$ cat src/rtl/shot_logic.sv
// Player shot generator: launches a shot from the player's position on a fire edge,
// moves it upward each frame in 1/64-pixel fixed point, and reports hits followed by a reload cooldown.
module shot_logic #(
  parameter int INITIAL_Y       = 400,
  parameter int PLAYER_WIDTH    = 32,
  parameter int SHOT_WIDTH      = 4,
  parameter int BASE_STEP       = 256,
  parameter int SPEED_STEP      = 64,
  parameter int COOLDOWN_FRAMES = 8
) (
  input  logic                     clk,
  input  logic                     resetN,
  input  logic                     startOfFrame,
  input  logic                     fire,
  input  logic signed [10:0]       player_x,
  input  logic                     collision,
  input  logic        [1:0]        speed,
  output logic                     active,
  output logic                     hit,
  output logic signed [1:0][10:0]  coordinate
);

  // state    | meaning
  // IDLE     | waiting for a fire edge; shot not drawn
  // FLYING   | shot in flight, moving up once per frame
  // COOLDOWN | shot consumed or left screen; reload delay running

  typedef enum logic [1:0] {
    IDLE     = 2'd0,
    FLYING   = 2'd1,
    COOLDOWN = 2'd2
  } state_t;

  localparam int                 CW     = $clog2(COOLDOWN_FRAMES + 1);
  localparam logic        [16:0] Y_INIT = 17'(INITIAL_Y * 64);
  localparam logic signed [12:0] X_OFS  = 13'(PLAYER_WIDTH / 2 - SHOT_WIDTH / 2);
  localparam logic signed [12:0] X_MAX  = 13'(639 - SHOT_WIDTH);

  state_t            r_state;
  state_t            w_next;
  logic              r_fire_d;
  logic              r_hit;
  logic [CW-1:0]     r_cnt;
  logic [16:0]       r_x;
  logic [16:0]       r_y;

  logic              w_fire_edge;
  logic [16:0]       w_step;
  logic signed [12:0] w_cx;
  logic [16:0]       w_launch_x;
  logic              w_top_exit;

  assign w_fire_edge = fire && !r_fire_d;
  assign w_step      = 17'(BASE_STEP + SPEED_STEP * int'(speed));
  assign w_cx        = $signed({{2{player_x[10]}}, player_x}) + X_OFS;
  assign w_top_exit  = startOfFrame && (r_y < w_step);

  always_comb begin
    w_launch_x = '0;
    if (w_cx < 0)
      w_launch_x = '0;
    else if (w_cx > X_MAX)
      w_launch_x = {X_MAX[10:0], 6'd0};
    else
      w_launch_x = {w_cx[10:0], 6'd0};
  end

  // state register
  always_ff @(posedge clk) begin
    if (!resetN)
      r_state <= IDLE;
    else
      r_state <= w_next;
  end

  // next-state logic
  always_comb begin
    w_next = r_state;
    case (r_state)
      IDLE:     if (w_fire_edge) w_next = FLYING;
      FLYING: begin
        // a collision wins over a same-cycle frame tick
        if (collision)       w_next = COOLDOWN;
        else if (w_top_exit) w_next = COOLDOWN;
      end
      COOLDOWN: if (startOfFrame && r_cnt <= CW'(1)) w_next = IDLE;
      default:  w_next = IDLE;
    endcase
  end

  // output decode
  always_comb begin
    active = 1'b0;
    if (r_state == FLYING) active = 1'b1;
  end

  assign hit        = r_hit;
  assign coordinate = {r_y[16:6], r_x[16:6]};

  // datapath: edge detect, position, cooldown counter, hit pulse
  always_ff @(posedge clk) begin
    if (!resetN) begin
      r_fire_d <= 1'b0;
      r_hit    <= 1'b0;
      r_cnt    <= '0;
      r_x      <= '0;
      r_y      <= Y_INIT;
    end else begin
      r_fire_d <= fire;
      r_hit    <= (r_state == FLYING) && collision;
      case (r_state)
        IDLE: begin
          if (w_fire_edge) begin
            r_x <= w_launch_x;
            r_y <= Y_INIT;
          end
        end
        FLYING: begin
          if (collision || w_top_exit)
            r_cnt <= CW'(COOLDOWN_FRAMES);
          else if (startOfFrame)
            r_y <= r_y - w_step;
        end
        COOLDOWN: begin
          if (startOfFrame && r_cnt != '0)
            r_cnt <= r_cnt - CW'(1);
        end
        default: ;
      endcase
    end
  end

endmodule

$ cat config.mk
export PLATFORM = ihp-sg13g2
export DESIGN_NAME = shot_logic
export DESIGN_NICKNAME = d
export VERILOG_FILES = /design/src/rtl/shot_logic.sv
export SDC_FILE = /design/constraint.sdc
export NUM_CORES = 1
export LEC_CHECK = 0
export ABC_CLOCK_PERIOD_IN_PS = 1300
export BUFFER_PORTS_ARGS = -buffer_cell sg13g2_buf_4
export CORE_MARGIN = 20
export CORE_UTILIZATION = 56
export CTS_CLUSTER_SIZE = 7
export DETAILED_ROUTE_END_ITERATION = 8
export PLACE_DENSITY_LB_ADDON = 0.05
export SLEW_MARGIN = 20
export SYNTH_ARGS = -nofsm -noshare
export SYNTH_HDL_FRONTEND = slang
export SYNTH_SLANG_ARGS = --single-unit
$ cat constraint.sdc
create_clock -name clk -period 1.3 [get_ports clk]
set_input_delay 0.39 -clock clk [delete_from_list [all_inputs] [get_ports clk]]
set_output_delay 0.39 -clock clk [all_outputs]
set_load 0.05 [all_outputs]
; ---- After elaboration in Yosys (flattened, before gate mapping)
; Index checks and enable logic that the tools add are counted.
[classes]
muxes = 15
magnitude_cmp = 4
addsub = 4
reduce_logical = 15
eq_ne = 9
shift = 0
n_div = 0
mul = 0
bitwise_logic = 0
[ops]
columns = op, n
row1 = 17-bit two-way mux, 5
row2 = 17-bit case mux with 2 select lines, 1
row3 = 17-bit by 10-bit < comparator with 1-bit output, 1
row4 = 17-bit by 10-bit subtractor with 17-bit output, 1
row5 = 11-bit by 5-bit adder with 12-bit output (second input constant), 1
row6 = 12-bit by 11-bit > comparator with 1-bit output (second input constant), 1
row7 = 12-bit by 1-bit < comparator with 1-bit output (second input constant), 1
row8 = 9-bit by 8-bit adder with 10-bit output (first input constant), 1
row9 = 2-bit != test (second input constant), 5
row10 = 2-bit two-way mux, 4
row11 = 4-bit two-way mux, 2
row12 = 4-bit case mux with 2 select lines, 1
row13 = 2-bit case mux with 3 select lines, 1
row14 = 3-bit AND reduction, 2
row15 = 1-bit logical AND, 5
row16 = 4-bit by 1-bit <= comparator with 1-bit output (second input constant), 1
row17 = 4-bit AND reduction, 1
row18 = 2-bit nonzero test, 2
row19 = 4-bit nonzero test, 1
row20 = 4-bit by 1-bit subtractor with 4-bit output (second input constant), 1
row21 = 3-bit != test (second input constant), 1
row22 = 2-bit by 1-bit == test with 1-bit output (second input constant), 1
row23 = 2-bit == test (second input constant), 1
row24 = 2-bit zero test, 1
row25 = 5 further kinds, 5
[word_totals]
word_cells = 53
regBits = 42
ram_bits = 0
input_bits = 18
output_inout_bits = 24
romBits = 0
latch_bits = 0
n_memories = 0

; ---- Longest topological paths before layout
; Gate-level depths: netlist of the first run.
[depth]
ltp_word = 6
ltp_mapped = 7
depth_no_buf = 5

; ---- Least setup slack after synthesis of the first run
; Ideal clock, no wire load.
[synth_path]
path_kind = reg-to-reg
startpoint = register r_state[0]
endpoint = register r_y[10]
t_required_ns = 1.177
period_less_slack_ns = 1.312
setup_time_ns = 0.123
path_slack_ns = -0.012
t_arrival_ns = 1.190
stages_incl_launch_ff = 6
path_buffers = 0
cell_sequence = dfrbpq_1 > nor2b_1 > inv_1 > nor2_1 > a221oi_1 > mux2_1
[synth_via]
elab_chain_len = 3
elab_cells_between_ends = 8
classes_between = eq/ne (4) / mux (1) / reduce/logical (3)
[synth_lines]
columns = item, line_no
row1 = start: declaration, 39  ; state_t r_state;
row2 = start signal: assignment, 73  ; r_state <= w_next;
row3 = 2-bit by 1-bit == test with 1-bit output or 2-bit zero test (tied branches), 111  ; case (r_state)
row4 = 2-bit != test (no line) or 2-bit nonzero test (tied branches), --
row5 = 4-bit AND reduction (no line), --
row6 = end signal: assignment, 122  ; r_y <= r_y - w_step;
row7 = end: declaration, 45  ; logic [16:0] r_y;
; Several ways; a longest one is shown, not always the timed one.
; A chain may end at the register's enable or synchronous reset.

; ---- Worst setup path in the final report of the first run
[layout_path]
startpoint = register r_y[7]
endpoint = register r_y[14]
[layout_via]
elab_chain_len = 5
elab_cells_between_ends = 9
classes_between = add/sub (1) / order compare (1) / eq/ne (1) / mux (3) / reduce/logical (3)
[layout_lines]
columns = item, line_no
row1 = 17-bit by 10-bit < comparator with 1-bit output, 56  ; assign w_top_exit = startOfFrame && (r_y < w_step);
row2 = 1-bit logical AND, 56
row3 = 1-bit logical OR, 119  ; if (collision || w_top_exit)
row4 = 2-bit != test (no line), --
row5 = 4-bit AND reduction (no line), --
; Several ways; a longest one is shown, not always the timed one. The select of a mux whose other input is x is not followed.

==> results of run 1 <==
## Yosys cell counts (5+ instances only)
cell type / count / area [µm²]
nor2_1: 15 / 109
o21ai_1: 14 / 127
a21o_1: 6 / 76.2
a221oi_1: 5 / 72.6
nand3_1: 22 / 200
buf_1: 5 / 36.3
nor2b_1: 6 / 54.4
dfrbpq_1: 29 / 1420
nand2b_1: 7 / 63.5
and2_1: 6 / 54.4
nor4_1: 5 / 54.4
nand3b_1: 8 / 102
nor3_1: 12 / 109
nand2_1: 16 / 116
a22oi_1: 8 / 86.8
a21oi_1: 16 / 145
nand4_1: 8 / 87.1
inv_1: 10 / 54.4
## timing repair
| action | CTS | global route |
|---|---|---|
| resized for setup | 0 | 2 |
| hold buffers | 0 | 0 |
| endpoints found under the setup margin | 0 | 7 |
| setup buffers | 0 | 1 |
## through the flow
step                utilization  hold WS (ns)  cell area, µm²  instances  TNS [ns]
floorplan                     -         0.299            3590        257         0
global placement          0.786         0.288            4360        322   -0.0970
detailed placement        0.786         0.291            4360        322    -0.308
CTS                       0.812         0.302            4510        334         0
global route              0.817         0.312            4540        335   -0.0161
finish                    0.817         0.298            4540        335         0
## where the power goes
group	switching [W]	total (W)	internal, W
clock	0.000222	0.000482	0.000259
sequential	0.0000228	0.00128	0.00125
combinational	0.000208	0.000347	0.000139
## worst min-delay path, cell delays in order (launching register included)
cell      delay, ns
dfrbpq_1       0.18
nand2_1        0.03
a21oi_1        0.05
## sequential cells by signal (all words and copies together), names as in the netlist
name / flops
r_cnt: 4
r_y: 11
r_state: 2
hit: 1
r_x: 10
r_fire_d: 1
## logic make-up after synthesis
group,share of synthesized area
AOI/OAI and AO/OA,0.155
and+or+nand+nor,0.336
buffers and inverters,0.0376
other,0.00429
DFF,0.420
xor gates and xnor gates,0.0258
muxes,0.0215
## area by class of cell
cell class / count / area share
clock buffers: 9 / 0.0288
inverters: 10 / 0.0120
repair buffers: 75 / 0.190
tie cells: 30 / 0.0480
multi-input cells: 179 / 0.404
flip-flops and latches: 29 / 0.313
clock inverters: 3 / 0.00360
## worst max path at each step
stage              end  cells past startpoint  startpoint
6_report       r_y[14]                      6      r_y[7]
5_1_grt        r_y[14]                      6      r_y[7]
4_1_cts        r_y[14]                      6      r_y[7]
3_5_place_dp   r_y[14]                      7    speed[1]
3_3_place_gp   r_y[14]                      7    speed[1]
2_1_floorplan  r_y[10]                      5     r_y[10]
## metal layers
metal / track usage / vias up / part of all wire
Metal5: 0 / - / 0
Metal3: 0.123 / 41 / 0.46
Metal4: 0 / 0 / 0.025
Metal2: 0.188 / 893 / 0.51
Metal1: - / 1036 / -
## cells in the final DEF (no fill, tap or decap), types with 2 or more instances in the layout
cell type / Yosys / final
buf_1: 5 / 30
nand3_1: 22 / 22
o21ai_1: 14 / 14
nand4_1: 8 / 8
buf_4: 0 / 50
a21oi_1: 16 / 16
or2_1: 3 / 3
nand2_1: 16 / 16
xor2_1: 2 / 2
nor4_2: 2 / 3
or4_1: 2 / 2
xnor2_1: 4 / 4
tiehi: 1 / 29
nor4_1: 5 / 4
a21o_1: 6 / 6
nor2b_1: 6 / 5
dfrbpq_1: 29 / 29
and2_1: 6 / 6
buf_2: 4 / 3
and3_1: 2 / 2
a22oi_1: 8 / 8
a221oi_1: 5 / 5
nor2_1: 15 / 15
nand2b_1: 7 / 7
nand3b_1: 8 / 8
inv_1: 10 / 13
nor2b_2: 1 / 2
mux2_1: 4 / 4
nor3_1: 12 / 12
==> metrics.csv, run 1 <==
metric,value,unit
cp.required,1.40,ns
drt-initial-drc-count,93,
min_period,1.21,ns
crit_fanout,6,
crit_type,flip-flop to flip-flop,
seq_area,0.00142,mm²
clock_path_buffers,2,
cellPowerDensity,464,mW/mm²
finalPower,0.00210,W
multi_input_area,0.00183,mm²
arrival,1.31,ns
die_y,118,µm
wl_metal3,3370,µm
drv_slew,0,
vias,1970,
core,0.00555,mm²
postRouteAntennaNets,0,
place_congestion,0.513,
worst-path-buf-inv,1,
cp_top_family,simple AND/OR/NAND/NOR gates,
min_period_over_period,0.931,
clk_latency,0.22,ns
drc,0,
grt_antenna_before_repair,0,
leakage,89.5,nW
hp-class,flip-flop to flip-flop,
grt_usage,0.0760,
worst_slew_pin_slew,0.369,ns
max-cap-violations,0,
r2r_end,r_y[14],
htreeDepth,3,
synth-seq-area-share,0.420,
wirelength_metal2,3760,µm
portBuffers,40,
rows,19,
timing.rr.start,r_y[7],
reg2reg_depth,6,
antenna_cells,0,
hpwl,5820,µm
max_slew_margin,0.853,
grt_pass1_wl,11800,µm
grt_max_degree,9,
dpl_worst_slack,-0.121,ns
setup_viol,0,
die-area,0.0139,mm²
nWellTaps,0,
hp-start,r_x[8],
crit_slowest_cell,dfrbpq_1,
cts_tree,done,
numCtsBuffers,9,
ys_warn_count,1,
grt-ovfl-total,0,
die_w,118,µm
vdd_drop_max,5.47,mV
area_delta_synth_final,34.2,%
hold_violations,0,
fin_ws,0.0898,ns
ios,42,
start_util,0.609,
wl,7320,µm
fillers,250,
grt_pass1_vias,1932,
routedWlPerCell,21.8,µm
end_kind,flip-flop,
ys_types,34,
status,finished clean,
skew,0.00406,ns
max_clock_freq,0.826,GHz
synthCells,229,
drtPass1Iterations,4,
cts_sinks,29,
syn_area,0.00338,mm²
cp_cell_sequence,nand2b_1 -> nand3_1 -> buf_2 -> nand4_1 -> a221oi_1 -> mux2_1,
clockRootBuffer,buf_4,
metal4_length,182,µm
r2r_setup_slack,0.09,ns
holdPathEnd,r_x[8],
synth_area_per_cell,14.8,µm²
ys_dominant_reg_cell,dfrbpq_1,
synth_seq_cells,29,
start_kind,flip-flop,
max_stage_delay,0.21,ns
drv_fanout,0,
clkTransAtPathRegs,0.04,ns
drive_above_1_share,0.188,
hold_path_depth,2,
via_per_inst,5.88,
nNetsFinal,352,
(Power assumes the default switching activity.)
==> run 2, diff against run 1 <==
Settings changed: ABC_CLOCK_PERIOD_IN_PS 1300 to 1500, CORE_UTILIZATION 56 to 60.
Clock period 1.3 ns to 1.5 ns, I/O delays scaled along.
==> run 2 against run 1 <==
First-iteration DRC count increased by 48%. Die area decreased by 4.4%. Cell area decreased by 4.2%. Clock skew decreased by 0.00071 ns. Cell count decreased by 6.3%. Utilization decreased by 0.89 points. Total power decreased by 14%. Global-route usage increased by 0.19 points. Count of clock-buffer cells in the layout unchanged. Via count decreased by 4.0%. Critical path type unchanged.
==> metrics.csv, run 2 (same netlist as run 1, synthesis figures left out) <==
metric,value,unit,change
status,finished clean,,unchanged
hpwl,5560,µm,was 5820 µm
routedWlPerCell,22.3,µm,was 21.8 µm
mostFrequentLayoutCell,buf_4,,unchanged
ctsResizeCount,0,,unchanged
worst_slew_pin_slew,0.361,ns,was 0.369 ns
rows,19,,unchanged
rsz0062_at_grt,no,,
crit_path_end,r_cnt[2],,was r_y[14]
hp-class,flip-flop to flip-flop,,unchanged
grt_usage,0.0778,,was 0.0760
drive_above_1_share,0.182,,was 0.188
cts_sinks,29,,unchanged
crit_start,r_y[11],,was r_y[7]
portBuffers,40,,unchanged
placed_cell_area,0.00420,mm²,was 0.00436 mm²
hold_buffers,0,,unchanged
fillers,247,,was 250
start_util,0.629,,was 0.609
wl,7010,µm,was 7320 µm
grt_antenna_before_repair,0,,unchanged
regMostFlops,r_y,,unchanged
multi_input_area,0.00182,mm²,was 0.00183 mm²
vdd_drop_max,2.95,mV,was 5.47 mV
cellPowerDensity,417,mW/mm²,was 464 mW/mm²
nWellTaps,0,,unchanged
end_kind,flip-flop,,unchanged
top_regs,"r_y x11, r_x x10, r_cnt x4",,unchanged
area_delta_synth_final,28.6,%,was 34.2%
arrival,1.46,ns,was 1.31 ns
seq_area,0.00142,mm²,unchanged
ios,42,,unchanged
clkTransAtPathRegs,0.04,ns,about the same
hold_path_depth,2,,unchanged
cts_setup_buffers,0,,unchanged
place_congestion,0.504,,was 0.513
largest_register_ffs,11,,unchanged
max_slew_margin,0.856,,was 0.853
crit_type,flip-flop to flip-flop,,unchanged
drc,0,,unchanged
numCtsBuffers,9,,unchanged
setup_viol,0,,unchanged
drv_slew,0,,unchanged
die-area,0.0132,mm²,was 0.0139 mm²
via_per_inst,6.02,,was 5.88
use_metal3,0.125,,was 0.123
hold_violations,0,,unchanged
cts_tree,done,,unchanged
min_period_over_period,0.914,,was 0.931
final_cell_mix,"buf_4, dfrbpq_1, tiehi",,"was buf_4, buf_1, dfrbpq_1, tiehi, nand3_1"
use_metal4,0.000372,,was 0
busiest_layer,Metal2,,unchanged
htreeDepth,3,,unchanged
clock_path_buffers,2,,unchanged
final_cell_area,0.00435,mm²,was 0.00454 mm²
r2r_setup_slack,0.13,ns,was 0.09 ns
start_kind,flip-flop,,unchanged
r2r_end,r_cnt[2],,was r_y[14]
drv_fanout,0,,unchanged
drtPass1Iterations,4,,unchanged
crit_fanout,8,,was 6
vias,1891,,was 1970
grt_pass1_vias,1897,,was 1932
grt_pass1_wl,11300,µm,was 11800 µm
grt_max_degree,9,,unchanged
leakage,87.9,nW,was 89.5 nW
postRouteAntennaNets,0,,unchanged
reg2reg_depth,5,,was 6
finalPower,0.00181,W,was 0.00210 W
gr-usage-metal2,0.193,,was 0.188
max-cap-violations,0,,unchanged
cp.required,1.59,ns,was 1.40 ns
drt-initial-drc-count,138,,was 93
skew,0.00334,ns,was 0.00406 ns
max_clock_freq,0.730,GHz,was 0.826 GHz
grt-ovfl-total,0,,unchanged
clockRootBuffer,buf_4,,unchanged
nNetsFinal,331,,was 352
min_period,1.37,ns,was 1.21 ns
die_y,115,µm,was 118 µm
antenna_cells,0,,unchanged
clk_latency,0.22,ns,about the same
finalSetupTns,0,ns,unchanged
core,0.00538,mm²,was 0.00555 mm²
timing.rr.start,r_y[11],,was r_y[7]
die_w,115,µm,was 118 µm
-- run 2: final cells by class --
type,instances,share of cell area
inverters,10,0.0125
flip-flops and latches,29,0.327
clock inverters,3,0.00376
clock buffers,9,0.0301
tie cells,30,0.0501
repair buffers,54,0.159
multi-input cells,179,0.418
-- run 2: power by group --
| group | internal [W] | total (W) | switching, W |
|---|---|---|---|
| Sequential | 0.00109 | 0.00111 | 0.0000207 |
| Combinational | 0.000112 | 0.000286 | 0.000174 |
| Clock | 0.000225 | 0.000421 | 0.000196 |
-- run 2: worst max-delay path: stages (launching register included) --
cell and delay [ns]:
dfrbpq_1 0.25, or4_1 0.24, nor4_1 0.24, nand3_1 0.19, a21oi_1 0.20, o21ai_1 0.11
-- run 2: how the worst min path moves through the flow --
stage / start / endpoint / slack, ns
global route: r_x[6] / r_x[6] / 0.32
detailed placement: r_x[6] / r_x[6] / 0.29
global placement: r_x[8] / r_x[8] / 0.29
floorplan: r_cnt[2] / r_cnt[2] / 0.30
finish: r_x[6] / r_x[6] / 0.30
CTS: r_x[6] / r_x[6] / 0.30
-- run 2: stage by stage --
stage | worst slack (ns) | util | hold slack, ns | std cells
4_1_cts | 0.153 | 0.808 | 0.302 | 314
3_5_place_dp | 0.0327 | 0.781 | 0.292 | 302
3_3_place_gp | 0.0550 | 0.781 | 0.287 | 302
2_1_floorplan | 0.188 | - | 0.299 | 257
5_1_grt | 0.0718 | 0.808 | 0.322 | 314
6_report | 0.130 | 0.808 | 0.301 | 314
-- run 2: layer usage --
layer | share of wire | wire (µm)
Metal2 | 0.51 | 3590
Metal3 | 0.46 | 3220
Metal4 | 0.025 | 174
Metal5 | 0.0037 | 26
==> run 3, diff against run 2 <==
Settings changed: ABC_AREA set to 1, CORE_UTILIZATION 60 to 59.
==> run 3 against run 2 <==
Sequential share of layout area is 2.6 points lower. Worst setup slack got worse by 0.46 ns. Cell count grew 20%. Worst hold slack improved by 0.018 ns. The flow now finishes with violations (negative setup slack). Critical path type is now input port to flip-flop. Die area decreased by 1.9%. Utilization up 14 points. Flip-flop and latch count is the same. Synthesized cell count is 6.1% higher. Sequential power up 4%. Area after synthesis decreased by 4.6%.
==> metrics.csv, run 3 <==
metric,value,unit,change
drt-initial-drc-count,311,,was 138
synth-seq-area-share,0.440,,was 0.420
die_w,114,µm,was 115 µm
status,"complete, but fails checks",,was finished clean
grt_pass1_wl,12800,µm,was 11300 µm
min_period,1.83,ns,was 1.37 ns
rsz0062_at_grt,yes,,was no
nNetsFinal,394,,was 331
top_regs,"r_y x11, r_x x10, r_cnt x4",,unchanged
crit_type,input port to flip-flop,,was flip-flop to flip-flop
place_inst,341,,was 302
clkPwrFrac,0.213,,was 0.232
grt_antenna_before_repair,0,,unchanged
cts_sinks,29,,unchanged
grt_max_degree,9,,unchanged
via_per_inst,6.15,,was 6.02
skew,0.00700,ns,was 0.00334 ns
portBuffers,40,,unchanged
final_cell_mix,"buf_1, buf_4, nand2_1",,"was buf_4, dfrbpq_1, tiehi"
area_delta_synth_final,46.6,%,was 28.6%
r2r_setup_slack,-0.32,ns,was 0.13 ns
grt_usage,0.0914,,was 0.0778
htreeDepth,3,,unchanged
grt_pass1_vias,2039,,was 1897
worst_slew_pin_slew,0.429,ns,was 0.361 ns
end_kind,flip-flop,,unchanged
synthCells,243,,was 229
postRouteAntennaNets,0,,unchanged
ys_types,29,,was 34
mostFrequentLayoutCell,buf_1,,was buf_4
synth_area_per_cell,13.3,µm²,was 14.8 µm²
die_y,114,µm,was 115 µm
start_util,0.646,,was 0.629
vias,2319,,was 1891
drtPass1Iterations,4,,unchanged
crit_path_end,r_y[7],,was r_cnt[2]
r2r_end,r_y[7],,was r_cnt[2]
rows,18,,was 19
numCtsBuffers,9,,unchanged
clkTransAtPathRegs,0.04,ns,about the same
ios,42,,unchanged
wirelength_metal2,4770,µm,was 3590 µm
finalSetupTns,-4.26,ns,was 0 ns
min_period_over_period,1.22,,was 0.914
arrival,1.94,ns,was 1.46 ns
metal4_length,2120,µm,was 174 µm
ys_dominant_reg_cell,dfrbpq_1,,unchanged
synth_common_cells,"nand2_1, inv_1, dfrbpq_1, nand3_1, a21oi_1",,"was dfrbpq_1, nand3_1, a21oi_1, nand2_1, nor2_1"
drc,0,,unchanged
cp.required,1.61,ns,was 1.59 ns
grt-ovfl-total,0,,unchanged
yosysTopAreaCellShare,0.440,,was 0.420
yosysMostFrequentCell,nand2_1,,was dfrbpq_1
max_clock_freq,0.546,GHz,was 0.730 GHz
ys_warn_count,1,,unchanged
timing.rr.start,r_y[7],,was r_y[11]
wl_metal3,3890,µm,was 3220 µm
stdcell_count,377,,was 314
antenna_cells,0,,unchanged
start_kind,input port,,was flip-flop
syn_area,0.00323,mm²,was 0.00338 mm²
clockRootBuffer,buf_4,,unchanged
regMostFlops,r_y,,unchanged
hp-class,flip-flop to flip-flop,,unchanged
highest_layer,Metal5,,unchanged
clock_path_buffers,2,,unchanged
cts_tree,done,,unchanged
max-cap-violations,0,,unchanged
nWellTaps,0,,unchanged
hold_violations,0,,unchanged
place_congestion,0.514,,was 0.504
fillers,103,,was 247
drive_above_1_share,0.231,,was 0.182
core,0.00500,mm²,was 0.00538 mm²
routedWlPerCell,28.6,µm,was 22.3 µm
combPwrFrac,0.245,,was 0.158
wl,10800,µm,was 7010 µm
switching_share,0.268,,was 0.216
seqPwrFrac,0.543,,was 0.610
crit_start,speed[1],,was r_y[11]
cellPowerDensity,446,mW/mm²,was 417 mW/mm²
hpwl,5520,µm,was 5560 µm
fin_ws,-0.333,ns,was 0.130 ns
internal_power,0.00155,W,was 0.00142 W
largest_register_ffs,11,,unchanged
synthTopCellsByArea,"dfrbpq_1, nand2_1, nand3_1",,"was dfrbpq_1, nand3_1, a21oi_1"
vdd_drop_max,3.71,mV,was 2.95 mV
die-area,0.0130,mm²,was 0.0132 mm²
synth_seq_cells,29,,unchanged
crit_fanout,2,,was 8
drv_fanout,0,,unchanged
reg2reg_depth,20,,was 5
drv_slew,0,,unchanged
setup_viol,19,,was 0
clk_latency,0.22,ns,about the same
p_switching,0.000565,W,was 0.000391 W
leakage,67.6,nW,was 87.9 nW
max_slew_margin,0.829,,was 0.856
yosys.area.top_type,dfrbpq_1,,unchanged
violations,negative setup slack,,
## run 3: layout make-up
cell class	count	area [µm²]	share of cell area
timing repair buffer	103	1160	0.246
clock buffer	9	131	0.0276
inverter	35	200	0.0422
sequential	29	1420	0.300
clock inverter	3	16.3	0.00345
multi-input combinational	168	1580	0.334
tie	30	218	0.0460
## run 3: what timing repair did
item | CTS | global route
pin swaps | 2 | 3
setup buffers | 13 | 15
resized for setup | 7 | 16
endpoints found under the setup margin | 10 | 26
hold buffers | 0 | 0
## run 3: cells by family after synthesis
family          count (synthesis)  share of synthesized area
buf+inv                        44                     0.0894
other cells                     2                    0.00450
xor+xnor                        8                     0.0360
compound gates                 37                      0.111
simple gates                  123                      0.319
flops                          29                      0.440
## run 3: worst min path at each step
stage	startpoint	end	cells past startpoint
after floorplan	r_fire_d	r_x[15]	2
after global placement	r_x[14]	r_x[14]	2
after detailed placement	r_x[12]	r_x[12]	2
after CTS	r_x[12]	r_x[12]	2
after global routing	r_x[13]	r_x[13]	2
final	r_x[8]	r_x[8]	2
## run 3: worst max-delay path, stage by stage
cell,delay (ns)
buf_16,0.06
nand2_2,0.04
buf_1,0.07
buf_1,0.06
buf_1,0.07
buf_1,0.07
buf_1,0.08
buf_1,0.08
buf_1,0.07
buf_1,0.07
buf_1,0.06
buf_1,0.07
buf_1,0.06
buf_1,0.06
nor2b_1,0.16
a21oi_1,0.13
o21ai_1,0.06
nand3_1,0.11
nand2_1,0.06
nor2b_1,0.05
## run 3: metal layers
| layer | vias to the layer above | track usage |
|---|---|---|
| Metal1 | 1033 | - |
| Metal2 | 1043 | 0.246 |
| Metal3 | 237 | 0.125 |
| Metal4 | 6 | 0.0113 |
| Metal5 | - | 0 |
## run 3: power groups by stage
stage | clock, W | combinational (W) | sequential (W)
6_report | 0.000449 | 0.000516 | 0.00115
2_1_floorplan | 0 | 0.000197 | 0.00122
3_5_place_dp | 0 | 0.000429 | 0.00115
4_1_cts | 0.000427 | 0.000448 | 0.00114
5_1_grt | 0.000483 | 0.000545 | 0.00115
3_3_place_gp | 0 | 0.000417 | 0.00115
## run 3: stage by stage
step | hold WS (ns) | cell area [µm²] | util | total power, W | setup WS [ns]
2_1_floorplan | 0.350 | 3450 | - | 0.00141 | -0.206
3_3_place_gp | 0.299 | 4280 | 0.856 | 0.00157 | -0.158
3_5_place_dp | 0.301 | 4280 | 0.856 | 0.00158 | -0.268
4_1_cts | 0.311 | 4580 | 0.916 | 0.00202 | -0.00698
5_1_grt | 0.338 | 4730 | 0.946 | 0.00218 | -0.363
6_report | 0.319 | 4730 | 0.946 | 0.00211 | -0.333
